==> src/rtl/ccm_coef_bank.sv <==
// Double-buffered 3x3 colour-matrix coefficient store: writes land in a shadow
// bank and are copied to the active bank on the first frame_start after commit.
module ccm_coef_bank #(
   parameter int MDW         = 16,
   parameter int UNITY_SHIFT = 8
) (
   input  logic             clk,
   input  logic             rstn,
   input  logic             wr_valid,
   output logic             wr_ready,
   input  logic [3:0]       wr_addr,
   input  logic [MDW-1:0]   wr_data,
   input  logic             commit,
   input  logic             frame_start,
   output logic [9*MDW-1:0] matrix,
   output logic             pending,
   output logic             swap_done,
   output logic             wr_err,
   output logic             dirty
);

   typedef enum logic {IDLE, ARMED} state_t;

   localparam logic [MDW-1:0] UNITY = {{(MDW-1){1'b0}}, 1'b1} << UNITY_SHIFT;

   state_t         state_q, state_d;
   logic [MDW-1:0] shadow_q [9];
   logic [MDW-1:0] active_q [9];
   logic           wr_fire;
   logic           addr_ok;
   logic           do_swap;

   function automatic logic [MDW-1:0] identity_at(input int k);
      return (k == 0 || k == 4 || k == 8) ? UNITY : '0;
   endfunction

   // Writes are only accepted while IDLE so the shadow is frozen once armed.
   assign wr_fire   = wr_valid && (state_q == IDLE);
   assign addr_ok   = (wr_addr <= 4'd8);
   assign wr_ready  = (state_q == IDLE);
   assign pending   = (state_q == ARMED);

   always_comb begin
      state_d = state_q;
      do_swap = 1'b0;
      case (state_q)
         IDLE:  if (commit) state_d = ARMED;
         ARMED: if (frame_start) begin
                   state_d = IDLE;
                   do_swap = 1'b1;
                end
         default: state_d = IDLE;
      endcase
   end

   always_ff @(posedge clk or negedge rstn) begin
      if (!rstn) begin
         state_q   <= IDLE;
         dirty     <= 1'b0;
         wr_err    <= 1'b0;
         swap_done <= 1'b0;
         for (int k = 0; k < 9; k++) begin
            shadow_q[k] <= identity_at(k);
            active_q[k] <= identity_at(k);
         end
      end else begin
         state_q   <= state_d;
         wr_err    <= wr_fire && !addr_ok;
         swap_done <= do_swap;
         if (do_swap) begin
            dirty <= 1'b0;
         end else if (wr_fire && addr_ok) begin
            dirty <= 1'b1;
         end
         // All nine entries move together so the multiplier never sees a mixed matrix.
         for (int k = 0; k < 9; k++) begin
            if (wr_fire && wr_addr == 4'(k)) begin
               shadow_q[k] <= wr_data;
            end
            if (do_swap) begin
               active_q[k] <= shadow_q[k];
            end
         end
      end
   end

   always_comb begin
      matrix = '0;
      for (int k = 0; k < 9; k++) begin
         matrix[k*MDW +: MDW] = active_q[k];
      end
   end

endmodule

==> config.mk <==
export PLATFORM = asap7
export DESIGN_NAME = ccm_coef_bank
export DESIGN_NICKNAME = d
export VERILOG_FILES = /design/src/rtl/ccm_coef_bank.sv
export SDC_FILE = /design/constraint.sdc
export NUM_CORES = 1
export LEC_CHECK = 0
export BUFFER_PORTS_ARGS = -buffer_cell BUFx2_ASAP7_75t_R
export CAP_MARGIN = 20
export CORE_UTILIZATION = 53
export CORNER = TC
export CTS_BUF_LIST = BUFx4_ASAP7_75t_R BUFx8_ASAP7_75t_R
export CTS_CLUSTER_SIZE = 8
export DETAILED_ROUTE_END_ITERATION = 6
export PLACE_DENSITY = 0.72
export SETUP_SLACK_MARGIN = 10.0
export SYNTH_ARGS = -nofsm -noshare
export SYNTH_HDL_FRONTEND = slang
export SYNTH_SLANG_ARGS = --single-unit
export TNS_END_PERCENT = 5
==> constraint.sdc <==
# times in ps, capacitances in fF
create_clock -name clk -period 420 [get_ports clk]
set_input_delay 21 -clock clk [delete_from_list [all_inputs] [get_ports clk]]
set_output_delay 21 -clock clk [all_outputs]
set_load 10 [all_outputs]
==> results of run 1 <==
==> power by group <==
part	switching [mW]	leakage (nW)	internal, mW
Sequential	0.131	57.0	1.11
Combinational	0.747	83.4	0.382
Clock	0.275	10.2	0.342
==> synthesized netlist by cell type <==
cell,number
NAND2x1,256
TIEHIx1,1
AND5x2,2
OA21x2,242
INVx1,150
BUFx3,12
BUFx12f,12
DFFASRHQNx1,292
BUFx6f,7
INVx3,2
BUFx4f,9
OAI21x1,17
OR3x1,1
BUFx2,42
NOR2x1,34
AO21x1,32
AND4x1,2
NAND2x2,2
OR5x1,6
==> cell type report <==
cell class | count | share of cell area
inverters | 152 | 0.03120
flip-flops and latches | 292 | 0.5093
clock inverters | 1 | 0.0003354
clock buffers | 45 | 0.03455
repair buffers | 245 | 0.08661
well taps | 136 | 0.01825
tie cells | 292 | 0.05877
multi-input cells | 594 | 0.2610
==> worst min-delay path, cell delays in order <==
cell and delay [ps]:
BUFx2 15, BUFx2 18, BUFx2 32, OA21x2 30
==> cell families after synthesis <==
kind of cell / after synthesis / share of synthesized area
and+or+nand+nor: 303 / 0.1484
DFF: 292 / 0.6033
AOI/OAI and AO/OA: 291 / 0.1607
buffers and inverters: 234 / 0.08741
other: 1 / 0.0002384
==> layer usage <==
| layer | track usage | vias up |
|---|---|---|
| M7 | 0 | - |
| M6 | 0 | 0 |
| M5 | 0.02306 | 3 |
| M4 | 0.03060 | 153 |
| M3 | 0.2039 | 791 |
| M2 | 0.2663 | 6585 |
| M1 | - | 4152 |
==> flip-flops by register name (all words and copies together) (netlist names) <==
name / count
matrix: 144
shadow_q: 144
swap_done: 1
pending: 1
dirty: 1
wr_err: 1
==> final timing paths <==
check | start | end | slack, ps
worst min register to register | shadow_q[134] | shadow_q[134] | 58
worst max register to register | pending | matrix[56] | 88
worst max-delay path | pending | matrix[56] | 88
max in group asynchronous | rstn | shadow_q[8] | 278
min in group asynchronous | rstn | matrix[136] | 16
worst min-delay path | wr_data[13] | shadow_q[109] | 7
==> impl_metrics.tcl, run 1 <==
set metrics [dict create \
    status "completed" \
    maxCapViolations 0 \
    grt_usage 0.1058 \
    clkTransAtPathRegs_ps 14 \
    drive_gt1_frac 0.3325 \
    dp_cells 1659 \
    period_share 0.7913 \
    cp-start-kind "flip-flop" \
    htree_levels 2 \
    wl_m4_um 475 \
    vias_per_cell 6.650 \
    ff_latch_area_um2 110.7 \
    final-hold-violation-count 0 \
    critPathBufInv 3 \
    slowest_stage "DFFASRHQNx1" \
    critPathKind "reg2reg" \
    ctsHoldBuffers 52 \
    pre_cts_ws_ps 101.9 \
    yosys.area.top_type "DFFASRHQNx1" \
    rsz0062_at_grt "false" \
    cpLargestDelayFamily "buffers and inverters" \
    layout.nets 1644 \
    layout_common_cells "DFFASRHQNx1 (292), TIEHIx1 (292), NAND2x1 (256)" \
    setup_ws_ps 87.66 \
    syn_inst 1121 \
    portBuffers 173 \
    reg2reg_depth 6 \
    ir_worst_vdd_uv 3334 \
    ys_seq_area_frac 0.6033 \
    cts-root-buf "BUFx4" \
    worst_slew_pin_slew_ps 192.4 \
    clk_latency_ps 97 \
    n_antenna_cell 0 \
    rows 68 \
    hold_depth 4 \
    gp_congestion 0.5465 \
    finalNonFillerCells 1757 \
    power.leakage_nw 150.6 \
    dpl_cell_area_um2 205.9 \
    grt_first_pass_wirelength_um 5757 \
    yosysWarnings 1 \
    hold_class "in2reg" \
    drv_slew 0 \
    final-setup-viol-count 0 \
    post-route-util 0.6372 \
    start_util 0.5380 \
    setup_tns_ps 0 \
    critical_path.max_fanout 90 \
    dr_total_vias 11680 \
    cts_setup_buffers 0 \
    synth_area_um2 183.5 \
    hpwl_um 2330 \
    wire_per_inst_um 2.127 \
    io_pins 174 \
    final_antenna_net_count 0 \
    worstPathRequired_ps 494 \
    path_cells "INVx3 > NAND2x2 > INVx8 > BUFx10 > NAND2x1 > OA21x2" \
    path_depth 6 \
    cts_tree "done" \
    grt_overflow 0 \
    synth_area_per_cell_um2 0.1637 \
    cts_buffers 42 \
    fin_area_um2 217.3 \
    yosysTopAreaCellShare 0.6033 \
    yosys_register_bits 292 \
    drc 0 \
    maxUsedRoutingLayer "M6" \
    wl_m2_um 1364 \
    cpPeakStageDelay_ps 92 \
    ys_types 19 \
    wirelength_um 3738 \
    slew_headroom 0.3988 \
    synthTopCellsByArea "DFFASRHQNx1 (60%), OA21x2 (13%), NAND2x1 (12%)" \
    whs_ps 6.884 \
    timing.fmax_mhz 3009 \
    fin_skew_ps 7.157 \
    drt_iter0_markers 341 \
    clock_sinks 292 \
    worstPathArrival_ps 407 \
    grt_max_degree 99 \
    firstDrtPassIters 3 \
    grt_pass1_vias 10340 \
    multiInputGateArea_um2 56.72 \
    syn_to_final_growth_pct 18.44 \
    num-fill-cells 1731 \
    period_needed_ps 332.3 \
    coreArea_um2 341.1 \
    dieWidth_um 20.61 \
    die_h_um 20.61 \
    die_area_um2 424.6 \
    p_per_area_nw_per_um2 13770 \
    cts_buffer_depth 3 \
    dr_wl_m3_um 1785 \
    cp-end-kind "flip-flop" \
    power_mw 2.992 \
]
No activity file was read; power rests on OpenSTA's default activity.
==> inputs of run 2 (changes only) <==
- clock period: 420 -> 340 ps (I/O delays scaled with it)
==> impl_metrics.tcl, run 2 (same netlist as run 1, synthesis figures left out) <==
set metrics [dict create \
    dpl_cell_area_um2 206.9 \
    fin_skew_ps 6.327 \
    status "completed" \
    fin_area_um2 218.9 \
    power_mw 3.700 \
    grt_usage 0.1069 \
    n_antenna_cell 0 \
    finalNonFillerCells 1774 \
    critical_path.max_fanout 32 \
    grt_pass1_vias 10430 \
    worstPathRequired_ps 416 \
    wl_m4_um 484 \
    ir_worst_vdd_uv 4078 \
    io_pins 174 \
    dieWidth_um 20.61 \
    wire_per_inst_um 2.118 \
    cts-root-buf "BUFx4" \
    drv_slew 0 \
    maxCapViolations 0 \
    layout_common_cells "DFFASRHQNx1 (292), TIEHIx1 (292), NAND2x1 (256)" \
    start_util 0.5380 \
    whs_ps 4.747 \
    dr_total_vias 11770 \
    clk_latency_ps 95 \
    final-setup-viol-count 0 \
    post-route-util 0.6419 \
    setup_ws_ps 24.86 \
    dr_wl_m3_um 1804 \
    final_antenna_net_count 0 \
    period_needed_ps 315.1 \
    syn_to_final_growth_pct 19.32 \
    period_share 0.9269 \
    drc 0 \
    hold_class "in2reg" \
    wirelength_um 3758 \
    timing.fmax_mhz 3173 \
    clkTransAtPathRegs_ps 14 \
    layout.nets 1661 \
    portBuffers 173 \
    drt_iter0_markers 338 \
    rows 68 \
    num-fill-cells 1846 \
    gp_congestion 0.5429 \
    grt_first_pass_wirelength_um 5803 \
    hpwl_um 2388 \
    p_per_area_nw_per_um2 16900 \
    slew_headroom 0.5053 \
    drive_gt1_frac 0.3394 \
    cts_tree "done" \
    final-hold-violation-count 0 \
    die_area_um2 424.6 \
    wl_m2_um 1346 \
    worst_slew_pin_slew_ps 158.3 \
    cp-start-kind "flip-flop" \
    dp_cells 1668 \
    power.leakage_nw 153.0 \
    coreArea_um2 341.1 \
    cts_buffers 42 \
    vias_per_cell 6.632 \
    cp-end-kind "flip-flop" \
    cts_buffer_depth 3 \
    pre_cts_ws_ps 45.37 \
    cts_setup_buffers 0 \
    grt_max_degree 79 \
    die_h_um 20.61 \
    rsz0062_at_grt "false" \
    htree_levels 2 \
    grt_overflow 0 \
    worstPathArrival_ps 391 \
    setup_tns_ps 0 \
    firstDrtPassIters 3 \
    critPathKind "reg2reg" \
    clock_sinks 292 \
]
run 2: cell count changes in the layout (fill, tap and decap cells not counted), sizes merged:
cell	previous run	this run
BUF	290	307
run 2: power breakdown:
| part | total, mW | internal [mW] | switching, mW | leakage, nW |
|---|---|---|---|---|
| Sequential | 1.54 | 1.38 | 0.162 | 57.0 |
| Clock | 0.758 | 0.422 | 0.336 | 10.2 |
| Combinational | 1.40 | 0.478 | 0.925 | 85.7 |
run 2: area by class of cell:
class                   count  area (um^2)  area share
multi-input cells         594        56.72      0.2591
inverters                 152        6.780     0.03097
clock buffers              45        7.509     0.03430
well taps                 136        3.966     0.01811
flip-flops and latches    292        110.7      0.5056
tie cells                 292        12.77     0.05834
clock inverters             1      0.07290   0.0003330
repair buffers            262        20.43     0.09330
run 2: final timing paths:
kind                                  to          start  cells after the start  slack (ps)
min in group asynchronous   shadow_q[17]           rstn                      6          17
hold reg to reg            shadow_q[139]  shadow_q[139]                      1          59
max in group asynchronous      matrix[8]           rstn                      6         221
hold / removal              shadow_q[76]    wr_data[12]                      4           5
setup / recovery            shadow_q[63]        pending                      6          25
setup reg to reg            shadow_q[63]        pending                      6          25
run 2: metal layers:
metal | GRT usage | share of wire | vias up
M4 | 0.02486 | 0.13 | 144
M1 | - | - | 4186
M3 | 0.2069 | 0.48 | 817
M2 | 0.2714 | 0.36 | 6616
M7 | 0 | 0 | -
M5 | 0.02600 | 0.033 | 2
M6 | 0 | 0 | 0
run 2: critical path, cell delays in order, from the launching register on:
cell         delay, ps
DFFASRHQNx1         92
NAND2x2             28
OR5x1               51
BUFx3               49
NAND2x1             25
OA21x2              25
BUFx2               18
run 2: what timing repair did:
item                                    4_1_cts  5_1_grt
hold endpoints to repair                    256        1
hold buffers                                 59        1
endpoints found under the setup margin        0        0
==> inputs of run 3 (changes only) <==
- SLEW_MARGIN: not set -> 5
- clock period: 340 -> 355 ps (I/O delays scaled with it)
==> impl_metrics.tcl, run 3 (same netlist as run 1, synthesis figures left out) <==
set metrics [dict create \
    status "completed" \
    die_h_um 20.61 \
    cp-end-kind "flip-flop" \
    fin_skew_ps 5.003 \
    wirelength_um 3718 \
    drv_slew 0 \
    clk_latency_ps 94 \
    setup_tns_ps 0 \
    clkTransAtPathRegs_ps 13 \
    hpwl_um 2358 \
    grt_overflow 0 \
    maxCapViolations 0 \
    syn_to_final_growth_pct 19.24 \
    cts_buffers 42 \
    period_needed_ps 317.5 \
    worstPathRequired_ps 429 \
    coreArea_um2 341.1 \
    grt_max_degree 101 \
    worstPathArrival_ps 391 \
    final_antenna_net_count 0 \
    clock_sinks 292 \
    io_pins 174 \
    grt_first_pass_wirelength_um 5778 \
    dr_wl_m3_um 1735 \
    wl_m2_um 1353 \
    firstDrtPassIters 3 \
    die_area_um2 424.6 \
    cp-start-kind "flip-flop" \
    cts_setup_buffers 0 \
    p_per_area_nw_per_um2 16210 \
    grt_usage 0.1058 \
    htree_levels 2 \
    cts-root-buf "BUFx4" \
    rows 68 \
    final-setup-viol-count 0 \
    gp_congestion 0.5536 \
    dr_total_vias 11820 \
    power.leakage_nw 152.9 \
    slew_headroom 0.2689 \
    drc 0 \
    n_antenna_cell 0 \
    dieWidth_um 20.61 \
    rsz0062_at_grt "false" \
    wire_per_inst_um 2.098 \
    drive_gt1_frac 0.3386 \
    period_share 0.8945 \
    timing.fmax_mhz 3149 \
    start_util 0.5380 \
    cts_tree "done" \
    final-hold-violation-count 0 \
    num-fill-cells 1775 \
    ctsHoldBuffers 53 \
    vias_per_cell 6.668 \
    layout_common_cells "DFFASRHQNx1 (292), TIEHIx1 (292), NAND2x1 (256)" \
    portBuffers 173 \
    grt_pass1_vias 10440 \
    wl_m4_um 524 \
    hold_class "in2reg" \
    critPathKind "reg2reg" \
    r2r_slack_ps 37 \
    drt_iter0_markers 365 \
    critical_path.max_fanout 71 \
    worst_slew_pin_slew_ps 234.0 \
    cts_buffer_depth 3 \
    layout.nets 1658 \
    ir_worst_vdd_uv 4216 \
    power_mw 3.547 \
]
## run 3: cell types whose count changed in the layout (fill, tap and decap cells not counted), sizes merged
cell | previous run | this run
BUF | 307 | 305
## run 3: layer usage
layer | track usage | vias up | share of wire
M7 | 0 | - | 0
M6 | 0 | 0 | 0
M5 | 0.02183 | 0 | 0.028
M4 | 0.03105 | 146 | 0.14
M3 | 0.1981 | 857 | 0.47
M2 | 0.2745 | 6632 | 0.36
M1 | - | 4181 | -
## run 3: stage by stage
step | hold WS (ps) | worst slack (ps) | instance area [um^2] | util | cells
after global placement | 39.45 | 60.04 | 206.8 | 0.6063 | 1667
after detailed placement | 36.62 | 53.96 | 206.8 | 0.6063 | 1667
final | 2.545 | 37.46 | 218.8 | 0.6415 | 1772
after floorplan | -8.918 | 21.68 | 196.2 | - | 1412
after global routing | 0.1668 | 33.60 | 218.8 | 0.6415 | 1772
after CTS | 0.4329 | 50.43 | 218.4 | 0.6404 | 1767
## run 3: cell type report
cell class,instances,area [um^2],area share
multi-input cells,594,56.72,0.2592
flip-flops and latches,292,110.7,0.5059
inverters,152,6.780,0.03099
repair buffers,259,20.19,0.09230
clock inverters,1,0.05832,0.0002666
clock buffers,46,7.611,0.03479
well taps,136,3.966,0.01813
tie cells,292,12.77,0.05838
## run 3: path summary, 6_finish.rpt
kind,from,endpoint,cells past startpoint
setup / recovery,pending,matrix[43],6
hold / removal,wr_data[15],shadow_q[63],4
setup reg to reg,pending,matrix[43],6
hold reg to reg,shadow_q[134],shadow_q[134],1
max in group asynchronous,rstn,matrix[8],6
min in group asynchronous,rstn,shadow_q[37],6
## run 3: power by group
part           internal (mW)  switching, mW
clock network          0.409          0.322
registers               1.32          0.157
logic                  0.456          0.885
## run 3: critical path: stages, from the launching register on
cell and delay (ps):
DFFASRHQNx1 91, INVx3 21, NAND2x2 25, INVx8 34, BUFx6f 51, NAND2x1 19, OA21x2 24
